## src/rtl/wide_word_serializer_if.sv

```systemverilog
// Word-in / chunk-out bus of the wide word serializer, with status outputs.
// The slave view belongs to the serializer, the master view to whoever drives it.
`timescale 1ns/1ps
interface wide_word_serializer_if #(
    parameter int IN_W  = 100,
    parameter int OUT_W = 25,
    parameter int DEPTH = 4
);
    logic                     in_valid;
    logic [IN_W-1:0]          in_data;
    logic                     out_ready;
    logic                     out_valid;
    logic [OUT_W-1:0]         out_data;
    logic                     out_last;
    logic [$clog2(DEPTH):0]   fifo_count;
    logic                     overflow;

    modport slave (
        input  in_valid, in_data, out_ready,
        output out_valid, out_data, out_last, fifo_count, overflow
    );

    modport master (
        output in_valid, in_data, out_ready,
        input  out_valid, out_data, out_last, fifo_count, overflow
    );
endinterface

```

## src/rtl/wide_word_serializer.sv

```systemverilog
// Buffers full-width words in a small FIFO and emits each one as OUT_W-bit chunks,
// most significant chunk first, on a valid/ready stream. Dropped words set a sticky flag.
`timescale 1ns/1ps
module wide_word_serializer #(
    parameter int IN_W  = 100,
    parameter int OUT_W = 25,
    parameter int DEPTH = 4
) (
    input  logic                   clk,
    input  logic                   rst,
    wide_word_serializer_if.slave  bus
);
    localparam int BEATS = IN_W / OUT_W;
    localparam int BW    = (BEATS > 1) ? $clog2(BEATS) : 1;
    localparam int AW    = (DEPTH > 1) ? $clog2(DEPTH) : 1;
    localparam int CW    = $clog2(DEPTH) + 1;

    typedef enum logic {ST_IDLE, ST_SEND} state_t;

    state_t            r_state;
    state_t            w_state_nxt;
    logic [IN_W-1:0]   r_word;
    logic [BW-1:0]     r_beat;
    logic              r_last;

    logic [IN_W-1:0]   r_mem [DEPTH];
    logic [AW-1:0]     r_wptr;
    logic [AW-1:0]     r_rptr;
    logic [CW-1:0]     r_count;
    logic              r_overflow;

    logic              w_fire;
    logic              w_empty;
    logic              w_full;
    logic              w_load;
    logic              w_advance;
    logic              w_pop;
    logic              w_push;
    logic              w_drop;

    always_comb begin
        w_state_nxt = r_state;
        w_load      = 1'b0;
        w_advance   = 1'b0;
        w_fire      = (r_state == ST_SEND) && bus.out_ready;
        w_empty     = (r_count == '0);
        w_full      = (r_count == CW'(DEPTH));
        case (r_state)
            ST_IDLE: begin
                if (!w_empty) begin
                    w_load      = 1'b1;
                    w_state_nxt = ST_SEND;
                end
            end
            ST_SEND: begin
                // Accepting the last chunk reloads on the same edge so words abut.
                if (w_fire) begin
                    if (r_last) begin
                        if (!w_empty) w_load      = 1'b1;
                        else          w_state_nxt = ST_IDLE;
                    end else begin
                        w_advance = 1'b1;
                    end
                end
            end
            default: w_state_nxt = ST_IDLE;
        endcase
        w_pop  = w_load;
        w_push = bus.in_valid && (!w_full || w_pop);
        w_drop = bus.in_valid && w_full && !w_pop;
    end

    always_ff @(posedge clk or negedge rst) begin
        if (!rst) begin
            r_state <= ST_IDLE;
            r_word  <= '0;
            r_beat  <= '0;
            r_last  <= 1'b0;
        end else begin
            r_state <= w_state_nxt;
            if (w_load) begin
                r_word <= r_mem[r_rptr];
                r_beat <= '0;
                r_last <= (BEATS == 1);
            end else if (w_advance) begin
                r_word <= r_word << OUT_W;
                r_beat <= r_beat + BW'(1);
                r_last <= (r_beat == BW'(BEATS - 2));
            end else if (w_state_nxt == ST_IDLE) begin
                r_last <= 1'b0;
            end
        end
    end

    // Storage carries no reset; only pointers and count define what is valid.
    always_ff @(posedge clk) begin
        if (w_push) r_mem[r_wptr] <= bus.in_data;
    end

    always_ff @(posedge clk or negedge rst) begin
        if (!rst) begin
            r_wptr     <= '0;
            r_rptr     <= '0;
            r_count    <= '0;
            r_overflow <= 1'b0;
        end else begin
            if (w_push) r_wptr <= r_wptr + AW'(1);
            if (w_pop)  r_rptr <= r_rptr + AW'(1);
            case ({w_push, w_pop})
                2'b10:   r_count <= r_count + CW'(1);
                2'b01:   r_count <= r_count - CW'(1);
                default: r_count <= r_count;
            endcase
            if (w_drop) r_overflow <= 1'b1;
        end
    end

    assign bus.out_valid  = (r_state == ST_SEND);
    assign bus.out_data   = r_word[IN_W-1 -: OUT_W];
    assign bus.out_last   = r_last;
    assign bus.fifo_count = r_count;
    assign bus.overflow   = r_overflow;
endmodule

```

## src/flat_wrapper.sv

```systemverilog
// flat-port wrapper written by rule: the top's interface ports become plain ports
module wide_word_serializer_flat 
#(
    parameter int IN_W  = 100,
    parameter int OUT_W = 25,
    parameter int DEPTH = 4
)
  (clk, rst, bus_in_valid, bus_in_data, bus_out_ready, bus_out_valid, bus_out_data, bus_out_last, bus_fifo_count, bus_overflow);
  wide_word_serializer_if #(.IN_W(IN_W), .OUT_W(OUT_W), .DEPTH(DEPTH)) bus_i ();
  input  logic clk;
  input  logic rst;
  input wire logic [$bits(bus_i.in_valid)-1:0] bus_in_valid;
  input wire logic [$bits(bus_i.in_data)-1:0] bus_in_data;
  input wire logic [$bits(bus_i.out_ready)-1:0] bus_out_ready;
  output wire logic [$bits(bus_i.out_valid)-1:0] bus_out_valid;
  output wire logic [$bits(bus_i.out_data)-1:0] bus_out_data;
  output wire logic [$bits(bus_i.out_last)-1:0] bus_out_last;
  output wire logic [$bits(bus_i.fifo_count)-1:0] bus_fifo_count;
  output wire logic [$bits(bus_i.overflow)-1:0] bus_overflow;
  assign bus_i.in_valid = bus_in_valid;
  assign bus_i.in_data = bus_in_data;
  assign bus_i.out_ready = bus_out_ready;
  assign bus_out_valid = bus_i.out_valid;
  assign bus_out_data = bus_i.out_data;
  assign bus_out_last = bus_i.out_last;
  assign bus_fifo_count = bus_i.fifo_count;
  assign bus_overflow = bus_i.overflow;
  wide_word_serializer #(.IN_W(IN_W), .OUT_W(OUT_W), .DEPTH(DEPTH)) u_core (.clk(clk), .rst(rst), .bus(bus_i));
endmodule
```

## config.mk

```make
export PLATFORM = ihp-sg13g2
export DESIGN_NAME = wide_word_serializer_flat
export DESIGN_NICKNAME = d
export VERILOG_FILES = /design/src/rtl/wide_word_serializer_if.sv /design/src/rtl/wide_word_serializer.sv /design/src/flat_wrapper.sv
export SDC_FILE = /design/constraint.sdc
export NUM_CORES = 1
export LEC_CHECK = 0
export BUFFER_PORTS_ARGS = -buffer_cell sg13g2_buf_2
export CAP_MARGIN = 20
export CORE_ASPECT_RATIO = 0.8
export CORE_MARGIN = 20
export CORE_UTILIZATION = 50
export CTS_CLUSTER_DIAMETER = 100
export DETAILED_ROUTE_END_ITERATION = 8
export PLACE_DENSITY = 0.75
export SLEW_MARGIN = 15
export SYNTH_ARGS = -nofsm -noshare
export SYNTH_HDL_FRONTEND = slang
export SYNTH_SLANG_ARGS = --single-unit
```

## constraint.sdc

```tcl
create_clock -name clk -period 2.6 [get_ports clk]
set_input_delay 0.52 -clock clk [delete_from_list [all_inputs] [get_ports clk]]
set_output_delay 0.52 -clock clk [all_outputs]
set_load 0.01 [all_outputs]
```

==> flow_summary.ini, run 1 <==
[worst_setup_path]
crit_type = in -> reg
critical_path_peak_fanout = 8
cp-start-kind = input port
endpoint_kind = flop
reg2reg_depth = 6
required_ps = 2790
regToRegStartpoint = u_core.bus.fifo_count[0]$_DFFE_PN0P_
worstPathArrival_ps = 2060
r2r_end = u_core.r_mem[2][35]$_DFFE_PP_
reg2reg_slack_ps = 740

[cts]
clock_tree.htree_level_count = 4
cts_root_buffer = buf_16
cts_setup_buffers = 0
path_clk_slew_ps = 20
clockBufferDepth = 3
clock_latency_ps = 320
cts_sinks = 512
cts_hold_buf = 0
cts_resized = 0
tritoncts = built
cts_buffers = 81

[timing]
hold_viol_final = 0
timing.hold.ws_ps = 292
period_share_pct = 71.6
fmax_ghz = 0.537
finalMaxSlewViolations = 0
rsz0062_at_grt = no
finalClockSkew_ps = 5.84
worstMarginPinSlew_ps = 497
period_needed_ps = 1860
setup_viol = 0
fin_tns_setup_ps = 0
drv_fanout = 1
slew_headroom_pct = 80.2

[grt]
track_usage_pct = 8.71
antenna_found_initial = 0
overflow = 0
grt_pass1_wl_um = 109000
grt_pass1_vias = 14400
grt_max_degree = 17

[hold_path]
hold_depth = 2
hold_class = reg -> reg
hold_end = u_core.r_word[0]$_DFFE_PN0P_
hold_start = u_core.r_word[0]$_DFFE_PN0P_

[synth]
synth_comb_area_leader = multiplexers
syn_area_um2 = 41800
syn_inst = 1430
synth-xor-area-share_pct = 0.243
synthTopCellsByArea = dfrbpq_1, mux2_1, mux4_1
ys_warn_count = 1
netlist.area_leader.share_pct = 60.0
synth.avg_cell_area_um2 = 29.2
ys_seq_area_share_pct = 60.0
ys_seq_elements = 512
muxShareOfSynthArea_pct = 33.0
synth_top_cell_by_area = dfrbpq_1
synth_compound_area_share_pct = 0.807
ys_types = 28
synthSimpleGateAreaFrac_pct = 1.58

[status]
violations = max-fanout violations
outcome = complete, but fails checks

[placement]
gp_congestion = 0.485
place_area_um2 = 45600
place.port_buffers = 134
hpwl_um = 55800

[floorplan]
core_um2 = 81800
tapCellCount = 0
num_rows = 67
die_area_um2 = 108000
floorplan.initialDensity_pct = 51.1
fp.dieW_um = 363
io_pins = 135
die_y_um = 299

[layout]
mostFrequentLayoutCells = mux2_1, dfrbpq_1, tiehi, buf_1, buf_2
final_common_cell = mux2_1
fillers = 3722
fin_area_um2 = 49300
area_growth_pct = 17.9
num_antenna_cells = 0
fin_nets = 2205
drive_gt1_share_pct = 11.2

[drt]
drtIter0Drc = 550
route.metal3.wl_um = 32100
wl_per_cell_um = 34.6
via_count = 12600
via_per_inst = 6.00
drc = 0
wl_metal2_um = 39900
top_layer = Metal4
routed_wl_um = 72600
wl_metal4_um = 627
dr.pass1.iters = 4
detail-route-antenna-nets = 0

[power]
leakagePower_nw = 2430
p_per_area_nw_per_um2 = 653
ir_drop_uv = 13500
power.total_w = 0.0321

[job]
cap_violations = 0
## stage by stage
step | instances | util (%) | setup WS, ps
after floorplan | 1829 | - | 1090
after global placement | 2018 | 55.7 | 461
after detailed placement | 2018 | 55.7 | 420
after CTS | 2099 | 60.2 | 721
after global routing | 2099 | 60.2 | 583
final | 2099 | 60.2 | 737
## area by class of cell
type / count / area (um2) / area share [%]
flip-flops and latches: 512 / 25100 / 50.9
multi-input cells: 775 / 14900 / 30.2
inverters: 8 / 43.5 / 0.0884
clock buffers: 81 / 3670 / 7.46
tie cells: 400 / 2900 / 5.89
repair buffers: 323 / 2660 / 5.41
## state kept, by name, indices dropped and copies added (netlist names), 2 cells and up
| register | count |
|---|---|
| u_core.r_mem | 400 |
| u_core.bus.fifo_count | 3 |
| u_core.r_wptr | 2 |
| u_core.r_beat | 2 |
| u_core.r_rptr | 2 |
| u_core.r_word | 100 |
## synth_stat cells (all sizes together)
cell type / number
nand3b: 1
nand2b: 1
a21oi: 3
nand3: 5
nand2: 55
a22oi: 1
a221oi: 1
xor2: 1
and2: 2
dfrbpq: 512
nor4: 1
tiehi: 1
inv: 8
mux4: 100
a21o: 1
nor3: 3
nand4: 6
mux2: 550
o21ai: 30
xnor2: 6
and4: 1
buf: 134
nor2: 7
## cells by family after synthesis
| family | after synthesis |
|---|---|
| AOI/OAI and AO/OA | 36 |
| xor gates and xnor gates | 7 |
| buffers and inverters | 142 |
| DFF | 512 |
| muxes | 650 |
| other | 1 |
| and+or+nand+nor | 82 |
## routing by layer
layer   vias to the layer above  global-route usage, %
Metal1                     6690                      -
Metal2                     5805                   21.2
Metal3                       96                   14.3
Metal4                        0                 0.0586
Metal5                        -                      0
## critical path: stages
cell and delay [ps]:
buf_2 80, nand2_2 70, nand4_1 320, nand3_1 260, buf_1 280, buf_1 300, mux2_1 230
## how the worst max path moves through the flow
stage / start / end / slack, ps / cells after the start
2_1_floorplan: bus_out_ready / u_core.r_mem[3][19]$_DFFE_PP_ / 1090 / 9
3_3_place_gp: bus_out_ready / u_core.r_mem[0][32]$_DFFE_PP_ / 460 / 7
3_5_place_dp: bus_out_ready / u_core.r_mem[0][53]$_DFFE_PP_ / 420 / 7
4_1_cts: u_core.bus.fifo_count[0]$_DFFE_PN0P_ / u_core.r_mem[0][4]$_DFFE_PP_ / 720 / 6
5_1_grt: u_core.bus.fifo_count[0]$_DFFE_PN0P_ / u_core.r_mem[0][53]$_DFFE_PP_ / 580 / 6
6_report: bus_out_ready / u_core.r_mem[2][35]$_DFFE_PP_ / 740 / 7
## power by group
| part | internal, W | switching (W) |
|---|---|---|
| combinational | 0.00509 | 0.00292 |
| clock | 0.00452 | 0.00229 |
| sequential | 0.0159 | 0.00140 |
| total | 0.0255 | 0.00662 |
Power figures use the tool's default switching activity.
==> inputs of run 2 (changes only) <==
==> constraint.sdc (replaced) <==
create_clock -name clk -period 1.9 [get_ports clk]
set_input_delay 0.38 -clock clk [delete_from_list [all_inputs] [get_ports clk]]
set_output_delay 0.38 -clock clk [all_outputs]
set_load 0.01 [all_outputs]
==> run 2 against run 1 <==
Compared with the run above:
- the run still ends with max-fanout violations unresolved
- utilization up 0.55 points
- flip-flop and latch count is the same
- clock skew is 3.7 ps higher
- critical path type is now reg -> reg
- largest cell class unchanged
==> flow_summary.ini, run 2 (synthesis results as in run 1) <==
[status]
outcome = complete, but fails checks
violations = max-fanout violations

[timing]
fin_tns_setup_ps = 0
finalClockSkew_ps = 9.49
setup_ws_ps = 311
worstMarginPinSlew_ps = 519
period_share_pct = 83.6
hold_viol_final = 0
setup_viol = 0
fmax_ghz = 0.629
rsz0062_at_grt = no
finalMaxSlewViolations = 0
slew_headroom_pct = 79.3
drv_fanout = 1
period_needed_ps = 1590

[cts]
cts_setup_buffers = 0
cts_root_buffer = buf_16
cts_buffers = 81
cts_sinks = 512
tritoncts = built
cts_resized = 0
clockBufferDepth = 3
path_clk_slew_ps = 20
cts_hold_buf = 0
clock_latency_ps = 320
clock_tree.htree_level_count = 4

[floorplan]
io_pins = 135
tapCellCount = 0
fp.dieW_um = 363
die_area_um2 = 108000
core_um2 = 81800
die_y_um = 299
floorplan.initialDensity_pct = 51.1
num_rows = 67

[drt]
via_count = 12600
drtIter0Drc = 438
routed_wl_um = 72600
wl_metal2_um = 39800
drc = 0
dr.pass1.iters = 4
wl_per_cell_um = 34.6
detail-route-antenna-nets = 0
via_per_inst = 6.01
route.metal3.wl_um = 32300
wl_metal4_um = 542

[worst_setup_path]
max_stage_delay_ps = 320
regToRegStartpoint = u_core.bus.fifo_count[0]$_DFFE_PN0P_
critPathBufInv = 2
crit_type = reg -> reg
critical_path_peak_fanout = 8
cp_cell_sequence = nor2_2, nand4_1, and4_1, buf_2, buf_1, mux2_1
cp-start-kind = flop
required_ps = 2090
r2r_end = u_core.r_mem[3][6]$_DFFE_PP_
reg2reg_depth = 6
worstPathArrival_ps = 1780
slowest_stage = nand4_1
reg2reg_slack_ps = 310
endpoint_kind = flop
path_delay_family = simple AND/OR/NAND/NOR gates

[power]
p_comb_share_pct = 25.5
p_per_area_nw_per_um2 = 891
ir_drop_uv = 8530
clock_power_share_pct = 21.0
switching_share_pct = 20.5
p_sw_w = 0.00908
leakagePower_nw = 2420
intPower_w = 0.0352
power_frac_seq_pct = 53.5

[grt]
overflow = 0
track_usage_pct = 8.66
grt_pass1_wl_um = 109000
grt_pass1_vias = 14200
grt_max_degree = 17
antenna_found_initial = 0

[placement]
hpwl_um = 55700
gp_congestion = 0.481
place_ws_ps = 133
place.port_buffers = 134

[layout]
final_common_cell = mux2_1
mostFrequentLayoutCells = mux2_1, dfrbpq_1, tiehi, buf_2, buf_1
top_register = u_core.r_mem
drive_gt1_share_pct = 14.2
num_antenna_cells = 0
area_growth_pct = 18.9
fin_nets = 2205
largest_reg_flops = 400

[hold_path]
hold_end = u_core.r_mem[0][56]$_DFFE_PP_
hold_class = in -> reg
hold_depth = 2
hold_start = bus_in_data[56]

[job]
cap_violations = 0
==> run 2: changes by cell type in the layout (fill, tap and decap cells not counted) <==
cell / change
buf_1: -62
buf_4: +8
buf_2: +34
buf_8: +20
==> run 2: how the worst max path moves through the flow <==
stage | slack (ps) | from | cells after the start | to
6_report | 310 | u_core.bus.fifo_count[0]$_DFFE_PN0P_ | 6 | u_core.r_mem[3][6]$_DFFE_PP_
5_1_grt | 210 | u_core.bus.fifo_count[0]$_DFFE_PN0P_ | 6 | u_core.r_mem[2][75]$_DFFE_PP_
4_1_cts | 330 | u_core.bus.fifo_count[0]$_DFFE_PN0P_ | 6 | u_core.r_mem[2][75]$_DFFE_PP_
3_5_place_dp | 130 | bus_out_ready | 6 | u_core.r_word[64]$_DFFE_PN0P_
3_3_place_gp | 140 | bus_out_ready | 6 | u_core.r_word[33]$_DFFE_PN0P_
2_1_floorplan | 530 | bus_out_ready | 9 | u_core.r_mem[3][19]$_DFFE_PP_
==> run 2: routing by layer <==
| layer | up-vias | GRT usage (%) | share of wire (%) |
|---|---|---|---|
| Metal1 | 6692 | - | - |
| Metal3 | 89 | 14.3 | 44 |
| Metal5 | - | 0 | 0 |
| Metal4 | 0 | 0.00782 | 0.75 |
| Metal2 | 5838 | 21.0 | 55 |
==> run 2: power by group through the flow <==
stage,Combinational (W),Sequential [W],Clock [W]
4_1_cts,0.0114,0.0237,0.00938
6_report,0.0113,0.0237,0.00929
3_3_place_gp,0.0111,0.0237,0
3_5_place_dp,0.0113,0.0238,0
2_1_floorplan,0.00935,0.0229,0
5_1_grt,0.0121,0.0241,0.00975
==> run 2: cell type report <==
type                            count  area (um2)
Fill cell                        3724       32100
Clock buffer                       81        3670
Timing Repair Buffer              323        3110
Inverter                            8        43.5
Multi-Input combinational cell    775       14900
Sequential cell                   512       25100
Tie cell                          400        2900
==> run 2: per-stage QoR <==
step                cell area [um2]  util, %  power [W]  instances  hold WS (ps)
finish                        49700     60.8     0.0443       2099           281
global route                  49700     60.8     0.0460       2099           220
CTS                           49700     60.8     0.0445       2099           214
detailed placement            46000     56.3     0.0351       2018           286
global placement              46000     56.3     0.0348       2018           282
floorplan                     44700        -     0.0323       1829           272
==> run 2: worst register-to-register path, stage delays in order (launching register included) <==
cell	delay [ps]
dfrbpq_1	240
nor2_2	120
nand4_1	320
and4_1	240
buf_2	150
buf_1	210
mux2_1	190
==> inputs of run 3 (changes only) <==
--- a/config.mk
+++ b/config.mk
@@ -5,6 +5,7 @@
 export SDC_FILE = /design/constraint.sdc
 export NUM_CORES = 1
 export LEC_CHECK = 0
+export ABC_AREA = 1
 export BUFFER_PORTS_ARGS = -buffer_cell sg13g2_buf_2
 export CAP_MARGIN = 20
 export CORE_ASPECT_RATIO = 0.8
@@ -12,7 +13,7 @@
 export CORE_UTILIZATION = 50
 export CTS_CLUSTER_DIAMETER = 100
 export DETAILED_ROUTE_END_ITERATION = 8
-export PLACE_DENSITY = 0.75
+export PLACE_DENSITY = 0.77
 export SLEW_MARGIN = 15
 export SYNTH_ARGS = -nofsm -noshare
 export SYNTH_HDL_FRONTEND = slang
==> constraint.sdc (replaced) <==
create_clock -name clk -period 1.3 [get_ports clk]
set_input_delay 0.26 -clock clk [delete_from_list [all_inputs] [get_ports clk]]
set_output_delay 0.26 -clock clk [all_outputs]
set_load 0.01 [all_outputs]
==> run 3 against run 2 <==
Compared with the run above:
- the flow finishes with violations (max-fanout violations, negative setup slack)
- global-route usage grew 0.71 points
- via count grew 52%
- highest routed layer unchanged
- largest cell class unchanged
- cell count grew 64%
- synthesized area grew 10%
- utilization shrank 1.6 points
==> flow_summary.ini, run 3 <==
[status]
outcome = complete, but fails checks
violations = max-fanout violations, negative setup slack

[worst_setup_path]
cp-start-kind = flop
worstPathArrival_ps = 1470
endpoint_kind = flop
crit_type = reg -> reg
required_ps = 1470
regToRegStartpoint = u_core.bus.out_last$_DFFE_PN0P_
critical_path_peak_fanout = 7
crit_path_start = u_core.bus.out_last$_DFFE_PN0P_

[placement]
place.port_buffers = 134
gp_congestion = 0.479
place_ws_ps = -146
hpwl_um = 66900

[timing]
worstMarginPinSlew_ps = 233
finalMaxSlewViolations = 0
finalClockSkew_ps = 8.88
hold_viol_final = 0
setup_ws_ps = -2.76
setup_viol = 1
fin_tns_setup_ps = -2.76
period_needed_ps = 1300
timing.hold.ws_ps = 141
fmax_ghz = 0.768
drv_fanout = 1
slew_headroom_pct = 90.7
period_share_pct = 100
rsz0062_at_grt = yes

[job]
cap_violations = 0

[layout]
largest_reg_flops = 400
final_common_cell = o21ai_1
area_growth_pct = 16.7
drive_gt1_share_pct = 16.4
num_antenna_cells = 0
mostFrequentLayoutCells = o21ai_1, dfrbpq_1, nand2_1, tiehi, inv_1
fillers = 4722
final_util_pct = 59.1
fin_nets = 3554
top_register = u_core.r_mem

[grt]
use_metal4_pct = 0.0460
top_usage_layer = Metal2
track_usage_pct = 9.38
grt_pass1_vias = 19500
antenna_found_initial = 0
grt_pass1_wl_um = 132000
grt_util_metal2_pct = 22.7
overflow = 0
grt_max_degree = 17
metal3_usage_pct = 15.4

[synth]
synth.avg_cell_area_um2 = 17.3
synth_flop_cell = dfrbpq_1
ys_seq_elements = 512
synth_top_cell_by_area = dfrbpq_1
netlist.area_leader.share_pct = 54.4
ys_warn_count = 1
syn_area_um2 = 46100
ys_seq_area_share_pct = 54.4
ys_types = 29
synthMostInstantiatedCell = o21ai_1
syn_inst = 2666
synthTopCellsByArea = dfrbpq_1, o21ai_1, nand2_1
synth_commonest_cells = o21ai_1, dfrbpq_1, nand2_1, inv_1, a21oi_1

[floorplan]
die_y_um = 312
fp.dieW_um = 380
tapCellCount = 0
num_rows = 71
core_um2 = 91100
die_area_um2 = 118000
floorplan.initialDensity_pct = 50.6
io_pins = 135

[power]
intPower_w = 0.0473
leakagePower_nw = 2690
p_comb_share_pct = 26.5
power_frac_seq_pct = 52.0
clock_power_share_pct = 21.4
p_per_area_nw_per_um2 = 1190
power.total_w = 0.0640
p_sw_w = 0.0167
switching_share_pct = 26.1
ir_drop_uv = 58400

[cts]
clock_tree.htree_level_count = 4
cts_hold_buf = 0
cts_sinks = 512
tritoncts = built
clock_latency_ps = 320
path_clk_slew_ps = 20
clockBufferDepth = 3
cts_root_buffer = buf_16
cts_buffers = 81

[drt]
routed_wl_um = 87400
dr.pass1.iters = 4
wl_per_cell_um = 25.3
via_count = 19200
detail-route-antenna-nets = 0
drc = 0
via_per_inst = 5.58
drtIter0Drc = 839

[hold_path]
hold_start = bus_out_ready
hold_class = in -> reg
run 3: cell count changes in the layout (fill, tap and decap cells not counted), moves of 51 or more:
cell / delta
inv_1: +250
mux4_1: -100
nand2_2: +120
nand3b_1: +51
a21oi_1: +176
nand2b_1: +150
o21ai_1: +524
buf_1: +65
nand3_1: +103
nand2_1: +408
mux2_1: -550
run 3: timing repair:
| item | 4_1_cts | 5_1_grt |
|---|---|---|
| setup buffers | 4 | 13 |
| pin swaps | 2 | 10 |
| gates resized for setup | 8 | 105 |
| cloned | 0 | 0 |
| setup endpoints to repair | 75 | 343 |
| hold endpoints to repair | 0 | 0 |
run 3: routing by layer:
layer   routed length (um)  vias to the layer above
Metal5                   0                        -
Metal4                2070                        0
Metal3               38200                      324
Metal2               47100                     8682
Metal1                   -                    10200
run 3: cell type report:
type / instances / area, um2 / area share, %
clock buffers: 81 / 3670 / 6.82
inverters: 263 / 1470 / 2.72
multi-input cells: 1670 / 14800 / 27.5
flip-flops and latches: 512 / 25100 / 46.6
tie cells: 400 / 2900 / 5.39
repair buffers: 522 / 5890 / 10.9
run 3: power by group through the flow:
stage | logic, W | clock network (W) | registers (W)
6_report | 0.0170 | 0.0137 | 0.0333
5_1_grt | 0.0189 | 0.0143 | 0.0338
4_1_cts | 0.0161 | 0.0138 | 0.0333
3_5_place_dp | 0.0159 | 0 | 0.0334
3_3_place_gp | 0.0154 | 0 | 0.0333
2_1_floorplan | 0.0135 | 0 | 0.0325
run 3: path summary, 6_finish.rpt:
kind                                                    to  slack (ps)  cells after the start
min in group asynchronous    u_core.r_word[99]$_DFFE_PN0P_         250                      2
hold / removal             u_core.bus.out_last$_DFFE_PN0P_         140                      2
hold reg to reg              u_core.r_mem[0][48]$_DFFE_PP_         280                      2
setup reg to reg             u_core.r_mem[1][20]$_DFFE_PP_          -3                      7
max in group asynchronous    u_core.r_word[44]$_DFFE_PN0P_         680                      4
setup / recovery             u_core.r_mem[1][20]$_DFFE_PP_          -3                      7
run 3: per-stage QoR:
stage / instances / cell area (um2)
floorplan: 3065 / 49000
global placement: 3351 / 49300
detailed placement: 3351 / 49300
CTS: 3435 / 53100
global route: 3448 / 53800
finish: 3448 / 53800
run 3: worst max-delay path, stage by stage, from the launching register on:
cell and delay, ps:
dfrbpq_2 210, a21oi_2 80, a21oi_2 150, nand3_1 220
buf_2 180, buf_8 100, buf_4 100, o21ai_1 130
run 3: logic make-up (layout without fill, tap and decap cells):
kind of cell,count (synthesis),in the layout,synth area share [%]
other,1,400,0.0157
and+or+nand+nor,905,905,16.8
DFF,512,512,54.4
AOI/OAI and AO/OA,759,759,15.0
buffers and inverters,483,866,13.5
xor gates and xnor gates,6,6,0.189
